===== config.mk =====
export PLATFORM = ihp-sg13g2
export DESIGN_NAME = floor_request_scheduler
export DESIGN_NICKNAME = d
export VERILOG_FILES = /design/src/rtl/floor_request_scheduler.sv
export SDC_FILE = /design/constraint.sdc
export NUM_CORES = 1
export LEC_CHECK = 0
export ABC_AREA = 1
export BUFFER_PORTS_ARGS = -buffer_cell sg13g2_buf_2
export CORE_MARGIN = 20
export CORE_UTILIZATION = 30
export DETAILED_ROUTE_END_ITERATION = 7
export GPL_TIMING_DRIVEN = 0
export PLACE_DENSITY = 0.51
export SLEW_MARGIN = 20
export SYNTH_ARGS = -nofsm -noshare
export SYNTH_HDL_FRONTEND = slang
export SYNTH_SLANG_ARGS = --single-unit

===== constraint.sdc =====
create_clock -name clk -period 2.8 [get_ports clk]
set_clock_uncertainty 0.1 [all_clocks]
set_input_delay 0.14 -clock clk [delete_from_list [all_inputs] [get_ports clk]]
set_output_delay 0.14 -clock clk [all_outputs]
set_load 0.01 [all_outputs]

===== src/rtl/floor_request_scheduler.sv =====
// floor_request_scheduler
//   Car-level SCAN scheduler for a single elevator. Floor call pulses are
//   latched into a pending bitmap; the car keeps travelling in its committed
//   direction while calls remain ahead of it, reverses when only calls behind
//   remain, and parks in IDLE when nothing is pending.
//
//   Optional build macro: EMERG_FLUSH_EN
//     defined   : entering EMERGENCY drops all pending calls, calls are
//                 ignored while stopped, and the car restarts from IDLE
//                 with the door closed.
//     undefined : pending calls survive and keep latching during EMERGENCY;
//                 the car resumes exactly where it was frozen.
//
//   Handshake note: there is no valid/ready pair here. floor_req is a
//   fire-and-forget pulse bitmap sampled every rising edge, and
//   emergency_stopped is a level that takes effect on the following edge.
module floor_request_scheduler #(
  parameter int NUM_FLOORS    = 8,
  parameter int TRAVEL_CYCLES = 16,
  parameter int DOOR_CYCLES   = 32
) (
  input  logic                                  clk,
  input  logic                                  reset,
  input  logic [NUM_FLOORS-1:0]                 floor_req,
  input  logic                                  emergency_stopped,
  output logic [$clog2(NUM_FLOORS)-1:0]         current_floor,
  output logic                                  dir_up,
  output logic                                  dir_down,
  output logic                                  moving,
  output logic                                  door_open,
  output logic                                  arrived,
  output logic [NUM_FLOORS-1:0]                 pending
);

  localparam int FLOOR_W = $clog2(NUM_FLOORS);
  localparam int TW      = (TRAVEL_CYCLES > 1) ? $clog2(TRAVEL_CYCLES) : 1;
  localparam int DW      = (DOOR_CYCLES > 1) ? $clog2(DOOR_CYCLES) : 1;

  localparam logic [TW-1:0]      TRAVEL_LAST = TW'(TRAVEL_CYCLES - 1);
  localparam logic [DW-1:0]      DOOR_LAST   = DW'(DOOR_CYCLES - 1);
  localparam logic [FLOOR_W-1:0] TOP_FLOOR   = FLOOR_W'(NUM_FLOORS - 1);

  typedef enum logic [2:0] {
    IDLE      = 3'd0,
    MOVE_UP   = 3'd1,
    MOVE_DOWN = 3'd2,
    DOOR_OPEN = 3'd3,
    EMERGENCY = 3'd4
  } state_t;

  state_t            state;
  state_t            saved_state;
  logic [TW-1:0]     travel_cnt;
  logic [DW-1:0]     door_cnt;
  logic              last_dir_up;

  // Combinational helpers used by the state machine
  logic [NUM_FLOORS-1:0] pend_eff;
  logic [NUM_FLOORS-1:0] cur_mask;
  logic [NUM_FLOORS-1:0] nf_mask;
  logic [NUM_FLOORS-1:0] pend_door;
  logic [FLOOR_W-1:0]    nf;
  logic                  going_up;
  logic                  at_limit;
  logic                  above_cur;
  logic                  below_cur;
  logic                  door_above;
  logic                  door_below;
  logic                  ahead_nf;
  logic                  behind_nf;

  // Bits strictly above floor f
  function automatic logic [NUM_FLOORS-1:0] above_mask(input logic [FLOOR_W-1:0] f);
    logic [NUM_FLOORS-1:0] m;
    m = '0;
    for (int i = 0; i < NUM_FLOORS; i++) m[i] = (i > int'(f));
    return m;
  endfunction

  // Bits strictly below floor f
  function automatic logic [NUM_FLOORS-1:0] below_mask(input logic [FLOOR_W-1:0] f);
    logic [NUM_FLOORS-1:0] m;
    m = '0;
    for (int i = 0; i < NUM_FLOORS; i++) m[i] = (i < int'(f));
    return m;
  endfunction

  // Decode the call picture around the car: current floor and next floor
  always_comb begin
    pend_eff   = pending | floor_req;
    cur_mask   = NUM_FLOORS'(1) << current_floor;
    going_up   = (state == MOVE_UP);
    at_limit   = going_up ? (current_floor == TOP_FLOOR) : (current_floor == '0);
    nf         = going_up ? current_floor + FLOOR_W'(1) : current_floor - FLOOR_W'(1);
    nf_mask    = NUM_FLOORS'(1) << nf;
    above_cur  = |(pend_eff & above_mask(current_floor));
    below_cur  = |(pend_eff & below_mask(current_floor));
    // While the door is open, a call for this floor is absorbed by the door
    pend_door  = pend_eff & ~cur_mask;
    door_above = |(pend_door & above_mask(current_floor));
    door_below = |(pend_door & below_mask(current_floor));
    ahead_nf   = going_up ? |(pend_eff & above_mask(nf)) : |(pend_eff & below_mask(nf));
    behind_nf  = going_up ? |(pend_eff & below_mask(nf)) : |(pend_eff & above_mask(nf));
  end

  // Motion outputs are a pure decode of the registered state
  assign dir_up   = (state == MOVE_UP);
  assign dir_down = (state == MOVE_DOWN);
  assign moving   = (state == MOVE_UP) || (state == MOVE_DOWN);

  // Main scheduler FSM: state, position, calls, timers and door/arrival flags
  always_ff @(posedge clk or posedge reset) begin
    if (reset) begin
      state         <= IDLE;
      saved_state   <= IDLE;
      current_floor <= '0;
      pending       <= '0;
      travel_cnt    <= '0;
      door_cnt      <= '0;
      last_dir_up   <= 1'b1;
      door_open     <= 1'b0;
      arrived       <= 1'b0;
    end else begin
      arrived <= 1'b0;
      if (state == EMERGENCY) begin
        // Frozen: timers hold, door holds, car does not move
`ifdef EMERG_FLUSH_EN
        if (!emergency_stopped) begin
          state     <= IDLE;
          door_open <= 1'b0;
        end
`else
        pending <= pend_eff;
        if (!emergency_stopped) begin
          state     <= saved_state;
          door_open <= (saved_state == DOOR_OPEN);
        end
`endif
      end else if (emergency_stopped) begin
        saved_state <= state;
        state       <= EMERGENCY;
`ifdef EMERG_FLUSH_EN
        pending     <= '0;
`else
        pending     <= pend_eff;
`endif
      end else begin
        case (state)
          IDLE: begin
            if ((pend_eff & cur_mask) != '0) begin
              state     <= DOOR_OPEN;
              door_open <= 1'b1;
              door_cnt  <= '0;
              pending   <= pend_eff & ~cur_mask;
            end else begin
              pending <= pend_eff;
              if (above_cur && below_cur) begin
                state       <= last_dir_up ? MOVE_UP : MOVE_DOWN;
                travel_cnt  <= '0;
              end else if (above_cur) begin
                state       <= MOVE_UP;
                last_dir_up <= 1'b1;
                travel_cnt  <= '0;
              end else if (below_cur) begin
                state       <= MOVE_DOWN;
                last_dir_up <= 1'b0;
                travel_cnt  <= '0;
              end
            end
          end

          MOVE_UP, MOVE_DOWN: begin
            if (at_limit) begin
              // Cannot travel past the shaft ends; park instead
              state   <= IDLE;
              pending <= pend_eff;
            end else if (travel_cnt == TRAVEL_LAST) begin
              current_floor <= nf;
              arrived       <= 1'b1;
              travel_cnt    <= '0;
              if ((pend_eff & nf_mask) != '0) begin
                state     <= DOOR_OPEN;
                door_open <= 1'b1;
                door_cnt  <= '0;
                pending   <= pend_eff & ~nf_mask;
              end else begin
                pending <= pend_eff;
                if (ahead_nf) begin
                  state <= state;
                end else if (behind_nf) begin
                  state       <= going_up ? MOVE_DOWN : MOVE_UP;
                  last_dir_up <= ~going_up;
                end else begin
                  state <= IDLE;
                end
              end
            end else begin
              travel_cnt <= travel_cnt + TW'(1);
              pending    <= pend_eff;
            end
          end

          DOOR_OPEN: begin
            pending <= pend_door;
            if ((floor_req & cur_mask) != '0) begin
              door_cnt <= '0;
            end else if (door_cnt == DOOR_LAST) begin
              door_open  <= 1'b0;
              travel_cnt <= '0;
              if (last_dir_up ? door_above : door_below) begin
                state <= last_dir_up ? MOVE_UP : MOVE_DOWN;
              end else if (last_dir_up ? door_below : door_above) begin
                state       <= last_dir_up ? MOVE_DOWN : MOVE_UP;
                last_dir_up <= ~last_dir_up;
              end else begin
                state <= IDLE;
              end
            end else begin
              door_cnt <= door_cnt + DW'(1);
            end
          end

          default: begin
            state     <= IDLE;
            door_open <= 1'b0;
            pending   <= pend_eff;
          end
        endcase
      end
    end
  end

endmodule

===== ihp-sg13g2_excerpts/config.mk =====
# Excerpt of ihp-sg13g2/config.mk
# The design's config.mk overrides what is set with ?=.
export DONT_USE_CELLS += \
sg13g2_lgcp_1 \
sg13g2_sighold \
sg13g2_slgcp_1 \
sg13g2_dfrbp_2
export IO_PLACER_V ?= Metal2
export IO_PLACER_H ?= Metal3
export MIN_ROUTING_LAYER    ?= Metal2
export MAX_ROUTING_LAYER    ?= Metal5

===== ihp-sg13g2_excerpts/tech.lef =====
# Excerpt of ihp-sg13g2/lef/sg13g2_tech.lef
LAYER Metal1
  TYPE ROUTING ;
  DIRECTION HORIZONTAL ;
  PITCH 0.42 ;
  WIDTH 0.16 ;
END Metal1
LAYER Metal2
  TYPE ROUTING ;
  DIRECTION VERTICAL ;
  PITCH 0.48 ;
  WIDTH 0.20 ;
END Metal2
LAYER Metal3
  TYPE ROUTING ;
  DIRECTION HORIZONTAL ;
  PITCH 0.42 ;
  WIDTH 0.20 ;
END Metal3
LAYER Metal4
  TYPE ROUTING ;
  DIRECTION VERTICAL ;
  PITCH 0.48 ;
  WIDTH 0.20 ;
END Metal4
LAYER Metal5
  TYPE ROUTING ;
  DIRECTION HORIZONTAL ;
  PITCH 0.42 ;
  WIDTH 0.20 ;
END Metal5
# Excerpt of ihp-sg13g2/lef/sg13g2_stdcell.lef
SITE CoreSite
  CLASS CORE ;
  SIZE 0.48 BY 3.78 ;
END CoreSite

===== ihp-sg13g2_excerpts/setRC.tcl =====
# Excerpt of ihp-sg13g2/setRC.tcl
# kohm/um and pF/um, for estimates until the routed wires are extracted.
set_layer_rc -layer Metal2 -resistance 2.53519E-03 -capacitance 1.69121E-04
set_layer_rc -layer Metal3 -resistance 1.54329E-03 -capacitance 1.82832E-04
set_layer_rc -layer Metal4 -resistance 6.31424E-04 -capacitance 1.66454E-04
set_layer_rc -layer Metal5 -resistance 6.84051E-04 -capacitance 8.57431E-05
set_wire_rc -signal -resistance 2.07259E-03 -capacitance 1.73072E-04
set_wire_rc -clock -resistance 2.48603E-03 -capacitance 1.44812E-04

===== ihp-sg13g2_excerpts/cells.lib =====
/* An excerpt, not the whole library; the values are those that the flow read. It holds, for a
   selection of cell families, the type with the most total area after synthesis of run 1. Some
   cells of the worst setup path after synthesis of run 1 are included. Delay tables are given for
   some arcs of that path, cut to the rows and columns near its slews and loads. Further tables are
   examples, with their first few index points only. Everything else is left out. */
/* ihp-sg13g2/lib/sg13g2_stdcell_typ_1p20V_25C.lib */
library (sg13g2_stdcell_typ_1p20V_25C) {
  delay_model : table_lookup;
  capacitive_load_unit (1,pf);
  leakage_power_unit : "1pW";
  time_unit : "1ns";
  voltage_unit : "1V";
  input_threshold_pct_fall : 50;
  input_threshold_pct_rise : 50;
  nom_temperature : 25;
  nom_voltage : 1.2;
  output_threshold_pct_fall : 50;
  output_threshold_pct_rise : 50;
  slew_lower_threshold_pct_fall : 20;
  slew_lower_threshold_pct_rise : 20;
  slew_upper_threshold_pct_fall : 80;
  slew_upper_threshold_pct_rise : 80;
  operating_conditions (sg13g2_stdcell_typ_1p20V_25C) {
    process : 1;
    temperature : 25;
    voltage : 1.2;
  }
  lu_table_template (TIMING_DELAY_7x7ds1) {
    variable_1 : input_net_transition;
    variable_2 : total_output_net_capacitance;
  }
  power_lut_template (passive_POWER_7x1ds1) {
    variable_1 : input_transition_time;
  }
  cell (sg13g2_dfrbpq_1) {
    area : 48.9888;
    cell_leakage_power : 510.516;
    pin (Q) {
      direction : "output";
      function : "IQ";
      max_capacitance : 0.3;
      timing () {
        related_pin : "CLK";
        timing_sense : non_unate;
        timing_type : rising_edge;
        cell_rise (TIMING_DELAY_7x7ds1) {
          index_1 ("0.0186, 0.0966");
          index_2 ("0.001, 0.0234");
          values ( \
            "0.156312, 0.221556", \
            "0.193883, 0.259702" \
          );
        }
      }
    }
    pin (CLK) {
      direction : "input";
      capacitance : 0.00276968;
      rise_capacitance : 0.00296935;
      fall_capacitance : 0.00253673;
      internal_power () {
        rise_power (passive_POWER_7x1ds1) {
          index_1 ("0.0186, 0.0966");
          values ( \
            "0.0110468, 0.0106605" \
          );
        }
      }
    }
    pin (D) {
      direction : "input";
      capacitance : 0.00141962;
      rise_capacitance : 0.00140953;
      fall_capacitance : 0.00142972;
    }
    pin (RESET_B) {
      direction : "input";
      capacitance : 0.00508666;
      rise_capacitance : 0.00509659;
      fall_capacitance : 0.00507838;
    }
    ff (IQ,IQN) {
      clear : "RESET_B'";
      clocked_on : "CLK";
      next_state : "D";
    }
  }
  cell (sg13g2_inv_1) {
    area : 5.4432;
    cell_leakage_power : 63.0032;
    pin (Y) {
      direction : "output";
      function : "!(A)";
      max_capacitance : 0.3;
    }
    pin (A) {
      direction : "input";
      capacitance : 0.00286745;
      rise_capacitance : 0.0029192;
      fall_capacitance : 0.00281571;
    }
  }
  cell (sg13g2_inv_2) {
    area : 7.2576;
    pin (Y) {
      direction : "output";
      function : "!(A)";
      max_capacitance : 0.6;
      timing () {
        related_pin : "A";
        timing_sense : negative_unate;
        timing_type : combinational;
        cell_fall (TIMING_DELAY_7x7ds1) {
          index_1 ("0.0186, 0.0966");
          index_2 ("0.001, 0.0468, 0.078");
          values ( \
            "0.0173028, 0.0716669, 0.106156", \
            "0.0342181, 0.117249, 0.15504" \
          );
        }
      }
    }
    pin (A) {
      direction : "input";
      capacitance : 0.00567488;
      rise_capacitance : 0.0057764;
      fall_capacitance : 0.00557335;
    }
  }
  cell (sg13g2_nand2_1) {
    area : 7.2576;
    cell_leakage_power : 81.2456;
    pin (Y) {
      direction : "output";
      function : "!(A*B)";
      max_capacitance : 0.3;
    }
    pin (A) {
      direction : "input";
      capacitance : 0.00288593;
      rise_capacitance : 0.00292764;
      fall_capacitance : 0.00284422;
    }
    pin (B) {
      direction : "input";
      capacitance : 0.00297812;
      rise_capacitance : 0.00309603;
      fall_capacitance : 0.0028602;
    }
  }
  cell (sg13g2_nand3_1) {
    area : 9.072;
    pin (Y) {
      direction : "output";
      function : "!(A*B*C)";
      max_capacitance : 0.3;
      timing () {
        related_pin : "A";
        timing_sense : negative_unate;
        timing_type : combinational;
        cell_fall (TIMING_DELAY_7x7ds1) {
          index_1 ("0.0186, 0.0966");
          index_2 ("0.001, 0.0234");
          values ( \
            "0.0439296, 0.180243", \
            "0.0694206, 0.217081" \
          );
        }
      }
    }
    pin (A) {
      direction : "input";
      capacitance : 0.00287977;
      rise_capacitance : 0.00291574;
      fall_capacitance : 0.0028438;
    }
    pin (B) {
      direction : "input";
      capacitance : 0.00300949;
      rise_capacitance : 0.00311491;
      fall_capacitance : 0.00290407;
    }
    pin (C) {
      direction : "input";
      capacitance : 0.00297917;
      rise_capacitance : 0.00310025;
      fall_capacitance : 0.00285809;
    }
  }
  cell (sg13g2_nor2_1) {
    area : 7.2576;
    cell_leakage_power : 82.9235;
    pin (Y) {
      direction : "output";
      function : "!(A+B)";
      max_capacitance : 0.3;
    }
    pin (A) {
      direction : "input";
      capacitance : 0.00304068;
      rise_capacitance : 0.00301218;
      fall_capacitance : 0.00306918;
    }
    pin (B) {
      direction : "input";
      capacitance : 0.00291906;
      rise_capacitance : 0.00299277;
      fall_capacitance : 0.00284534;
    }
  }
  cell (sg13g2_nor2_2) {
    area : 10.8864;
    pin (Y) {
      direction : "output";
      function : "!(A+B)";
      max_capacitance : 0.3;
      timing () {
        related_pin : "A";
        timing_sense : negative_unate;
        timing_type : combinational;
        cell_fall (TIMING_DELAY_7x7ds1) {
          index_1 ("0.0186, 0.0966");
          index_2 ("0.001, 0.0234");
          values ( \
            "0.0236448, 0.0508169", \
            "0.0488899, 0.091966" \
          );
        }
      }
    }
    pin (A) {
      direction : "input";
      capacitance : 0.00580332;
      rise_capacitance : 0.0057576;
      fall_capacitance : 0.00584904;
    }
    pin (B) {
      direction : "input";
      capacitance : 0.00560432;
      rise_capacitance : 0.00575112;
      fall_capacitance : 0.00545751;
    }
  }
  cell (sg13g2_o21ai_1) {
    area : 9.072;
    cell_leakage_power : 126.64;
    pin (Y) {
      direction : "output";
      function : "!((A1+A2)*B1)";
      max_capacitance : 0.3;
    }
    pin (A1) {
      direction : "input";
      capacitance : 0.00337155;
      rise_capacitance : 0.00346418;
      fall_capacitance : 0.00327892;
    }
    pin (A2) {
      direction : "input";
      capacitance : 0.0033406;
      rise_capacitance : 0.00352754;
      fall_capacitance : 0.00315366;
    }
    pin (B1) {
      direction : "input";
      capacitance : 0.00320963;
      rise_capacitance : 0.00329962;
      fall_capacitance : 0.00311964;
    }
  }
}

# == Word-level counts from Yosys, hierarchy flattened ==
# Index checks and enable logic that the tools add are counted.
# word_totals
reg_bits,29
latch_bits,0
ramBits,0
mem_bits_ro,0
output_inout_bits,16
wordCells,196
memories,0
# classes
addsub,4
n_mul,0
n_div,0
order_cmp,28
eq_ne,35
shift,2
n_mux,78
bitwise,19
reduce_logical,21
# ops
operator,n
8-bit bitwise AND,8
8-bit 2-to-1 mux,6
8-bit OR reduction,6
3-bit 2-to-1 mux,14
1-bit 2-to-1 mux,32
4-bit 2-to-1 mux,8
5-bit 2-to-1 mux,6
"2-bit != test, second input constant",13
8-bit by 7-bit bitwise AND with 8-bit output,3
"3-bit > comparator, first input constant",8
"3-bit != test, second input constant",8
8-bit case mux with 3 select lines,1
8-bit nonzero test,3
"3-bit < comparator, first input constant",6
8-bit NOT,2
8-bit AND reduction,2
"1-bit by 3-bit left shift with 8-bit output, first input constant",2
5-bit case mux with 3 select lines,1
15-bit AND reduction,1
"2-bit by 3-bit > comparator with 1-bit output, first input constant",4
"1-bit by 3-bit < comparator with 1-bit output, first input constant",4
"2-bit by 3-bit < comparator with 1-bit output, first input constant",4
2-bit 2-to-1 mux,6
"4-bit != test, second input constant",3
25 further kinds,36

# == Logic depth before layout (Yosys ltp) ==
# Gate-level depths: netlist of run 1.
# logic_depth
ltp_word,14
mapped_depth,20
ltp_nobuf,19

# == Worst setup path before layout of run 1 ==
# Ideal clock, no wire load.
# synth_path
path_type,register to register
start,register state[0]
end,register door_cnt[2]
setup_time_ns,0.117
t_arrival_ns,1.460
required_time_ns,2.583
setup_slack_ns,1.123
stages_incl_launch_ff,16
cell_sequence,dfrbpq_1 > inv_2 > nor3_2 > xnor2_1 > nor2_1 > nand2_1 > nor2_1 > nor2_2 > nand2_2 > nor2b_2 > nand2_2 > nand3_1 > buf_4 > nor2_2 > nand3_1 > nand2_1
# synth_between
elab_chain_len,7
elab_cells_between_ends,20
classes_between,9 x eq/ne; 1 x shift; 3 x mux; 2 x bitwise; 5 x reduce/logical
# synth_rtl
element,line_no,rtl
from (decl),51,state_t state;
from (signal assigned),135,state <= saved_state;
from (signal assigned),158,state <= last_dir_up ? MOVE_UP : MOVE_DOWN;
from (signal assigned),189,state <= state;
3-bit by 1-bit == test with 1-bit output *,-,
via dir_up,27,"output logic dir_up,"
3-bit 2-to-1 mux,94,nf = going_up ? current_floor + FLOOR_W'(1) : current_floor - FLOOR_W'(1);
1-bit by 3-bit left shift with 8-bit output,95,nf_mask = NUM_FLOORS'(1) << nf;
8-bit bitwise AND,181,if ((pend_eff & nf_mask) != '0) begin
8-bit nonzero test,181,
2-bit != test (no line),-,
8-bit AND reduction (no line),-,
to (signal assigned),219,door_cnt <= door_cnt + DW'(1);
to (decl),54,logic [DW-1:0] door_cnt;
# Mark *: on every way through the listed nets, which the timed path passes. The rest lies on a longest branch.
# A chain may end at the register's enable or synchronous reset.

# == Final worst setup path of run 1 ==
# layout_path
start,register current_floor[1]
end,register door_cnt[3]
# layout_between
elab_chain_len,7
elab_cells_between_ends,21
classes_between,2 x add/sub; 5 x eq/ne; 2 x shift; 4 x mux; 3 x bitwise; 5 x reduce/logical
# layout_rtl
element,line_no,rtl
from (decl),26,"output logic [$clog2(NUM_FLOORS)-1:0] current_floor,"
from (signal assigned),178,current_floor <= nf;
3-bit by 1-bit subtractor with 3-bit output / 3-bit by 1-bit adder with 3-bit output (equally long branches),94,
3-bit 2-to-1 mux,94,
1-bit by 3-bit left shift with 8-bit output,95,
8-bit bitwise AND,181,
8-bit nonzero test,181,
2-bit != test (no line),-,
8-bit AND reduction (no line),-,
# Several ways; a longest one is shown, not always the timed one.

# == Cells and area after synthesis of run 1, for the excerpt's cell types ==
# synth_cell_usage
lib_cell,n,area_um2
dfrbpq_1,29,1420.7
nand2_1,103,747.5
nor2_1,70,508.0
inv_1,50,272.2
nand3_1,29,263.1
o21ai_1,21,190.5
nor2_2,6,65.3
inv_2,2,14.5
types not in the excerpt (20),85,934.1
total,395,4415.9

# == Slew, load and delay along the worst setup path after synthesis of run 1 ==
# Ideal clock, no wire load.
# synth_path_start
path_type,register to register
launch_clock_arrival_ns,0.0000
# synth_arcs
lib_cell,arc,edges,input_slew_ns,fanout,load_cap_pF,arc_delay_ns,out_arrival_ns
dfrbpq_1,CLK to Q,rise to rise,0.0000,6,0.0213,0.2064,0.2064
inv_2,A to Y,rise to fall,0.0952,3,0.0139,0.0572,0.2636
nor3_2,C to Y,fall to rise,0.0402,9,0.0371,0.2173,0.4810
xnor2_1,A to Y,rise to fall,0.2640,4,0.0140,0.1879,0.6688
nor2_1,B to Y,fall to rise,0.1257,3,0.0093,0.1197,0.7886
nand2_1,B to Y,rise to fall,0.1101,2,0.0058,0.0853,0.8738
nor2_1,B to Y,fall to rise,0.0553,1,0.0058,0.0756,0.9494
nor2_2,A to Y,rise to fall,0.0720,1,0.0055,0.0485,0.9980
nand2_2,B to Y,fall to rise,0.0300,1,0.0058,0.0354,1.0333
nor2b_2,A to Y,rise to fall,0.0273,4,0.0141,0.0391,1.0724
nand2_2,A to Y,fall to rise,0.0396,3,0.0118,0.0426,1.1150
nand3_1,B to Y,rise to fall,0.0481,1,0.0036,0.0789,1.1939
buf_4,A to X,fall to fall,0.0644,8,0.0259,0.1018,1.2957
nor2_2,B to Y,fall to rise,0.0358,3,0.0088,0.0603,1.3560
nand3_1,A to Y,rise to fall,0.0614,1,0.0028,0.0697,1.4256
nand2_1,A to Y,fall to rise,0.0559,1,0.0014,0.0341,1.4598
# synth_capture
t_arrival_ns,1.4598
required_time_ns,2.5830
setup_slack_ns,1.1232

==> metrics.txt, run 1 <==
status finished, final reports clean; DR WL/cell 23.8 um; Final Wtd Congestion 0.483; Hold WS 0.0610 ns; largest net degree at the start of global routing 9; drt first-iter violations 154; setup bufs post-CTS 0; flops & latches, synth 29; Vias 2674; most common cell in the netlist nand2_1; Peak supply drop 9.46 mV; GRT Total Usage 5.66%; max-fanout violation count 0; Cells after Synth 395; Reg clk slew, reported paths 0.04 ns; top_reg_cell synth dfrbpq_1; CTS tree done; Worst Path Arrival 2.28 ns; post-synth top area cell dfrbpq_1; Max Fclk 440 MHz; Synth Warn # 1; Worst Setup End Kind flip-flop; critical-path maximum fanout 8; synthesized area per cell 11.2 um2; drt via density 6.00; critical path launch point type flip-flop; Num Clock Sinks 29; Antenna diodes 0; Leak Pwr 0.585 uW; synth top area cells dfrbpq_1 (32%), nand2_1 (17%), nor2_1 (12%); Commonest cells post-synth nand2_1 (103), nor2_1 (70), inv_1 (50); fin cells 446; # H-tree levels 3; dpl cells 434; FP Rows 31; fin area 4890 um2; core area 14200 um2; fill cell count 1013; Synth cell types 28; later-pin clock latency in the skew report 0.23 ns; TritonCTS Buffers 9; RR Startpoint current_floor[1]$_DFFE_PP0P_; final cycle utilization of the critical path 81.2%; ANT nets after route 0; Reg2Reg Depth 19; max cap viols 0; vias in the first global route 2758; Ports 27; Slew @ Worst Pin 0.311 ns; dpl cell area 4750 um2; R2R setup slack 0.53 ns; RSZ-0062 raised after global routing no; first-pass GRT wire length 16.8 mm; die width 161 um; DRT Wirelength 10.6 mm; Mapped Area 4420 um2; Setup-failing EPs final 0; Root Buffer buf_4; post-CTS resize count 0; Syn Nets 406; Final Hold Viols 0; crit path launch current_floor[1]$_DFFE_PP0P_; sequential fraction of the synthesis area 32.2%; Post-route DRC 0; Hold Path Origin floor_req[6]; CTS Hold Bufs 0; Slew HR 87.6%; Initial Util 31.2%; hold endpoint pending[6]$_DFF_PP0_; num tapcells 0; Detail Placement HPWL 8.62 mm; layout cell share with drive strength beyond 1 13.0%; clock tree buffer depth 2; hold depth 3; GRT overflow 0; critical path type reg2reg; pwr dens 323 nW/um2; max-slew violations 0; I/O Buffers 26; floorplan die height 161 um; Final #Nets 456; WP data required 2.81 ns; Area growth syn-to-layout 10.8%; initial antenna violation count 0; Yosys top cell area share 32.2%; die area 26000 um2; Min Clock Period, post-route 2.27 ns; reg2reg end door_cnt[3]$_DFFE_PP0P_; setup TNS 0 ns; class of the worst hold path in2reg; TritonRoute pass-1 iters 4
==> per-stage QoR <==
step           worst slack, ns  power (uW)  util [%]
3_3_place_gp             0.677        1340      32.8
3_5_place_dp             0.549        1350      33.5
6_report                 0.526        1580      34.5
4_1_cts                  0.525        1600      34.5
5_1_grt                  0.268        1690      34.5
2_1_floorplan             1.12        1150         -
==> kinds of logic after synthesis <==
group                  count (synthesis)  share of synthesized area, %
buffers and inverters                 60                          8.87
XOR/XNOR                               6                          1.97
AO/OA/AOI/OAI                         54                          12.4
AND/OR/NAND/NOR                      246                          44.6
flip-flops                            29                          32.2
==> worst max-delay path by stage <==
stage	endpoint	slack, ns
floorplan	door_cnt[2]$_DFFE_PP0P_	1.12
global placement	door_cnt[3]$_DFFE_PP0P_	0.68
detailed placement	door_cnt[2]$_DFFE_PP0P_	0.55
CTS	door_cnt[2]$_DFFE_PP0P_	0.53
global route	door_cnt[2]$_DFFE_PP0P_	0.27
finish	door_cnt[3]$_DFFE_PP0P_	0.53
==> final cells by class <==
class	instances	area, um2	area share (%)
buffer	8	105	2.15
clock buffer	9	131	2.67
clock inverter	3	16.3	0.334
inverter	52	287	5.86
multi-input combinational	306	2600	53.2
sequential	29	1420	29.0
timing repair buffer	39	330	6.75
==> per-layer routing <==
| metal | wire [um] | track usage [%] | up-vias |
|---|---|---|---|
| Metal1 | - | - | 1386 |
| Metal2 | 5130 | 12.9 | 1238 |
| Metal3 | 5110 | 9.93 | 50 |
| Metal4 | 387 | 0.193 | 0 |
| Metal5 | 0 | 0 | - |
==> power breakdown <==
part / internal, uW / total [uW] / switching (uW)
sequential: 707 / 758 / 50.9
clock: 121 / 237 / 115
combinational: 204 / 587 / 382
total: 1030 / 1580 / 549
==> state kept, by name, indices dropped and copies added (netlist names) <==
signal,count
arrived,1
current_floor,3
door_cnt,5
door_open,1
last_dir_up,1
pending,8
saved_state,3
state,3
travel_cnt,4
==> worst max-delay path, cell delays in order (launching register included) <==
cell and delay, ns:
dfrbpq_1 0.20, buf_8 0.08, buf_1 0.18, nand3_1 0.20, nand3_1 0.10, nand2_1 0.08
nor2_1 0.11, buf_4 0.13, buf_1 0.17, nand2b_1 0.13, nor2_2 0.07, nor2_2 0.04
nand2_2 0.04, nor2b_2 0.05, nand2_2 0.07, nand3_1 0.10, buf_4 0.12, nor2_2 0.07
nand3_1 0.08, nand2_1 0.04
==> placed cells by master, fill, tap and decap left out <==
cell type	instances
nor3_1	9
xor2_1	2
inv_2	2
buf_8	1
nand2_1	103
buf_2	27
nand3b_1	1
nor3_2	2
nor2b_1	5
nand2b_1	7
buf_4	13
and2_1	2
dfrbpq_1	29
a21o_1	4
nand4_1	4
nor2_2	6
nand2_2	6
a21oi_1	16
o21ai_1	21
a22oi_1	8
inv_1	53
nor2b_2	1
xnor2_1	4
buf_1	15
nand3_1	29
nor2_1	70
a221oi_1	5
nor4_1	1
No activity file was read; power rests on OpenSTA's default activity.
==> run 2: changes to the inputs <==
--- a/config.mk
+++ b/config.mk
@@ -5,13 +5,13 @@
 export SDC_FILE = /design/constraint.sdc
 export NUM_CORES = 1
 export LEC_CHECK = 0
-export ABC_AREA = 1
+export ABC_AREA = 0
 export BUFFER_PORTS_ARGS = -buffer_cell sg13g2_buf_2
 export CORE_MARGIN = 20
 export CORE_UTILIZATION = 30
 export DETAILED_ROUTE_END_ITERATION = 7
 export GPL_TIMING_DRIVEN = 0
-export PLACE_DENSITY = 0.51
+export PLACE_DENSITY = 0.5
 export SLEW_MARGIN = 20
 export SYNTH_ARGS = -nofsm -noshare
 export SYNTH_HDL_FRONTEND = slang
==> constraint.sdc (replaced) <==
create_clock -name clk -period 2.2 [get_ports clk]
set_clock_uncertainty 0.1 [all_clocks]
set_input_delay 0.11 -clock clk [delete_from_list [all_inputs] [get_ports clk]]
set_output_delay 0.11 -clock clk [all_outputs]
set_load 0.01 [all_outputs]
==> run 2 against run 1 <==
Die area rose by 12%. Combinational power rose by 64%. Cell area rose by 18%. Clock power rose by 26%.
==> metrics.txt, run 2 <==
class of the worst hold path in2reg (unchanged); TritonRoute pass-1 iters 5 (was 4); Ports 27 (unchanged); TritonCTS Buffers 9 (unchanged); most common cell in the netlist nor2_1 (was nand2_1); CP top delay family buffers and inverters (was simple AND/OR/NAND/NOR gates); ANT nets after route 0 (unchanged); DRT Wirelength 14.5 mm (was 10.6 mm); final cycle utilization of the critical path 94.5% (was 81.2%); sequential fraction of the synthesis area 27.8% (was 32.2%); Slew HR 82.9% (was 87.6%); RSZ-0062 raised after global routing no (unchanged); Leak Pwr 0.661 uW (was 0.585 uW); drt via density 6.89 (was 6.00); Initial Util 31.5% (was 31.2%); max-slew violations 0 (unchanged); Final #Nets 492 (was 456); GRT Total Usage 6.90% (was 5.66%); die area 29100 um2 (was 26000 um2); largest net degree at the start of global routing 9 (unchanged); Reg clk slew, reported paths 0.04 ns (about the same); Antenna diodes 0 (unchanged); Metal4 Usage GRT 0.821% (was 0.193%); FP Rows 33 (was 31); Metal3 GRT Util 11.4% (was 9.93%); Yosys top cell area share 27.8% (was 32.2%); first-pass GRT wire length 22.5 mm (was 16.8 mm); # H-tree levels 3 (unchanged); max cap viols 0 (unchanged); Final Hold Viols 0 (unchanged); post-synth top area cell dfrbpq_1 (unchanged); dpl cell area 5540 um2 (was 4750 um2); pwr dens 383 nW/um2 (was 323 nW/um2); critical-path maximum fanout 8 (unchanged); clock tree buffer depth 2 (unchanged); GRT Metal2 Usage 16.0% (was 12.9%); num tapcells 0 (unchanged); status finished, final reports clean (unchanged); synthesized area per cell 12.6 um2 (was 11.2 um2); most common cell after layout, fill and taps aside buf_1 (was nand2_1); Peak supply drop 10.3 mV (was 9.46 mV); Synth cell types 35 (was 28); mux contribution to synthesized area 3.55% (was 0%); Num Clock Sinks 29 (unchanged); Setup-failing EPs final 0 (unchanged); I/O Buffers 26 (unchanged); DR WL/cell 30.0 um (was 23.8 um); drt first-iter violations 218 (was 154); die width 171 um (was 161 um); fin area 5790 um2 (was 4890 um2); Post-route DRC 0 (unchanged); WP data required 2.21 ns (was 2.81 ns); Detail Placement HPWL 11.7 mm (was 8.62 mm); Area growth syn-to-layout 13.2% (was 10.8%); initial antenna violation count 0 (unchanged); number of flip-flops in the largest register 8 (unchanged); later-pin clock latency in the skew report 0.23 ns (about the same); flops & latches, synth 29 (unchanged); GRT overflow 0 (unchanged); synth top area cells dfrbpq_1 (28%), o21ai_1 (6.9%), nor2_1 (6.2%) (was dfrbpq_1 (32%), nand2_1 (17%), nor2_1 (12%)); Synth Warn # 1 (unchanged); critical path launch point type flip-flop (unchanged); max-fanout violation count 0 (unchanged); biggest regs pending: 8 flops, door_cnt: 5 flops, travel_cnt: 4 flops (unchanged); vias in the first global route 3350 (was 2758); Setup WS pre-CTS -0.112 ns (was 0.549 ns); floorplan die height 171 um (was 161 um); Critical Path Slowest Stage Cell dfrbpq_1 (unchanged); CTS tree done (unchanged); core area 16200 um2 (was 14200 um2); GR peak layer Metal2 (unchanged); post-synthesis compound-gate area fraction 25.3% (was 12.4%); post-synthesis xor/xnor area fraction 1.42% (was 1.97%); Root Buffer buf_4 (unchanged); Vias 3321 (was 2674); Slew @ Worst Pin 0.430 ns (was 0.311 ns); most flop-heavy register pending (unchanged); layout cell share with drive strength beyond 1 13.5% (was 13.0%); CP max stage delay 0.21 ns (was 0.20 ns); Min Clock Period, post-route 2.08 ns (was 2.27 ns); CP dominant cell by count buf_1 (was nand3_1); top_reg_cell synth dfrbpq_1 (unchanged); Final Wtd Congestion 0.495 (was 0.483); largest family of logic cells by synthesized area simple AND/OR/NAND/NOR gates (unchanged); Syn Nets 417 (was 406); crit-path cells buf_8 -> buf_1 -> buf_4 -> buf_1 -> nor2b_1 -> a22oi_1 -> nor2_1 -> nor4_2 -> buf_2 -> a21o_1 -> buf_1 -> nor3_2 -> buf_1 -> a22oi_1 (was buf_8 -> buf_1 -> nand3_1 -> nand3_1 -> nand2_1 -> nor2_1 -> buf_4 -> buf_1 -> nand2b_1 -> nor2_2 -> nor2_2 -> nand2_2 -> nor2b_2 -> nand2_2 -> nand3_1 -> buf_4 -> nor2_2 -> nand3_1 -> nand2_1); Worst Path Arrival 2.09 ns (was 2.28 ns); Cells after Synth 406 (was 395); Buf/Inv on CP 7 (was 5); Commonest cells post-synth nor2_1 (44), nand2_1 (39), o21ai_1 (39) (was nand2_1 (103), nor2_1 (70), inv_1 (50)); Worst Setup End Kind flip-flop (unchanged); critical path type reg2reg (unchanged); Max Fclk 481 MHz (was 440 MHz); post-synthesis simple-gate area fraction 33.7% (was 44.6%); most frequent cells in the layout buf_1 (48), nor2_1 (44), o21ai_1 (39), nand2_1 (39), buf_2 (34) (was nand2_1 (103), nor2_1 (70), inv_1 (53)); Final Worst Setup Slack 0.120 ns (was 0.526 ns); Mapped Area 5110 um2 (was 4420 um2)
## run 2: area by class of cell
cell class	instances	area, um2
buffer	27	294
clock buffer	9	131
clock inverter	3	16.3
fill	1130	10400
inverter	23	127
multi-input combinational	327	3280
sequential	29	1420
timing repair buffer	64	521
## run 2: cell families (layout without fill, tap and decap cells)
group                  count (synthesis)  in the layout
AND/OR/NAND/NOR                      189            189
multiplexers                          10             10
XOR/XNOR                               5              5
flip-flops                            29             29
AO/OA/AOI/OAI                        123            123
buffers and inverters                 50            126
## run 2: final timing paths
| path | startpoint | endpoint | slack [ns] | cells past startpoint |
|---|---|---|---|---|
| max | current_floor[0]$_DFFE_PP0P_ | door_cnt[1]$_DFFE_PP0P_ | 0.12 | 14 |
| min | floor_req[5] | pending[5]$_DFF_PP0_ | 0.09 | 3 |
| max reg2reg | current_floor[0]$_DFFE_PP0P_ | door_cnt[1]$_DFFE_PP0P_ | 0.12 | 14 |
| min reg2reg | door_cnt[2]$_DFFE_PP0P_ | door_cnt[2]$_DFFE_PP0P_ | 0.21 | 2 |
| max in group asynchronous | reset | state[1]$_DFFE_PP0P_ | 1.30 | 5 |
| min in group asynchronous | reset | last_dir_up$_DFFE_PP1P_ | 0.14 | 3 |
## run 2: metal layers
| layer | up-vias | share of wire (%) | wire, um |
|---|---|---|---|
| Metal1 | 1617 | - | - |
| Metal2 | 1561 | 47 | 6780 |
| Metal3 | 139 | 46 | 6630 |
| Metal4 | 4 | 7.0 | 1010 |
| Metal5 | - | 0.32 | 46 |
## run 2: where the power goes
group	switching (uW)	internal, uW
sequential	72.9	885
combinational	594	368
clock	145	154
total	812	1410
## run 2: what timing repair did
action                     4_1_cts  5_1_grt
gates resized for setup          2        3
hold buffers                     0        0
pin swaps                        2        4
setup buffers                    2       10
setup endpoints to repair       13       13
## run 2: worst min-delay path, delay by kind of cell
| family | cells | cell delay, ns |
|---|---|---|
| compound gates | 1 | 0.08 |
| buf+inv | 1 | 0.07 |
| simple gates | 1 | 0.09 |
## run 2: through the flow
stage          utilization [%]  instances  hold WS [ns]  setup TNS [ns]  power (uW)
6_report                  35.7        482        0.0914               0        2220
5_1_grt                   35.7        482        0.0820               0        2370
4_1_cts                   35.2        472        0.0657               0        2210
3_5_place_dp              34.1        458         0.197          -0.948        1890
3_3_place_gp              33.0        432         0.191               0        1860
2_1_floorplan                -        406         0.148               0        1570
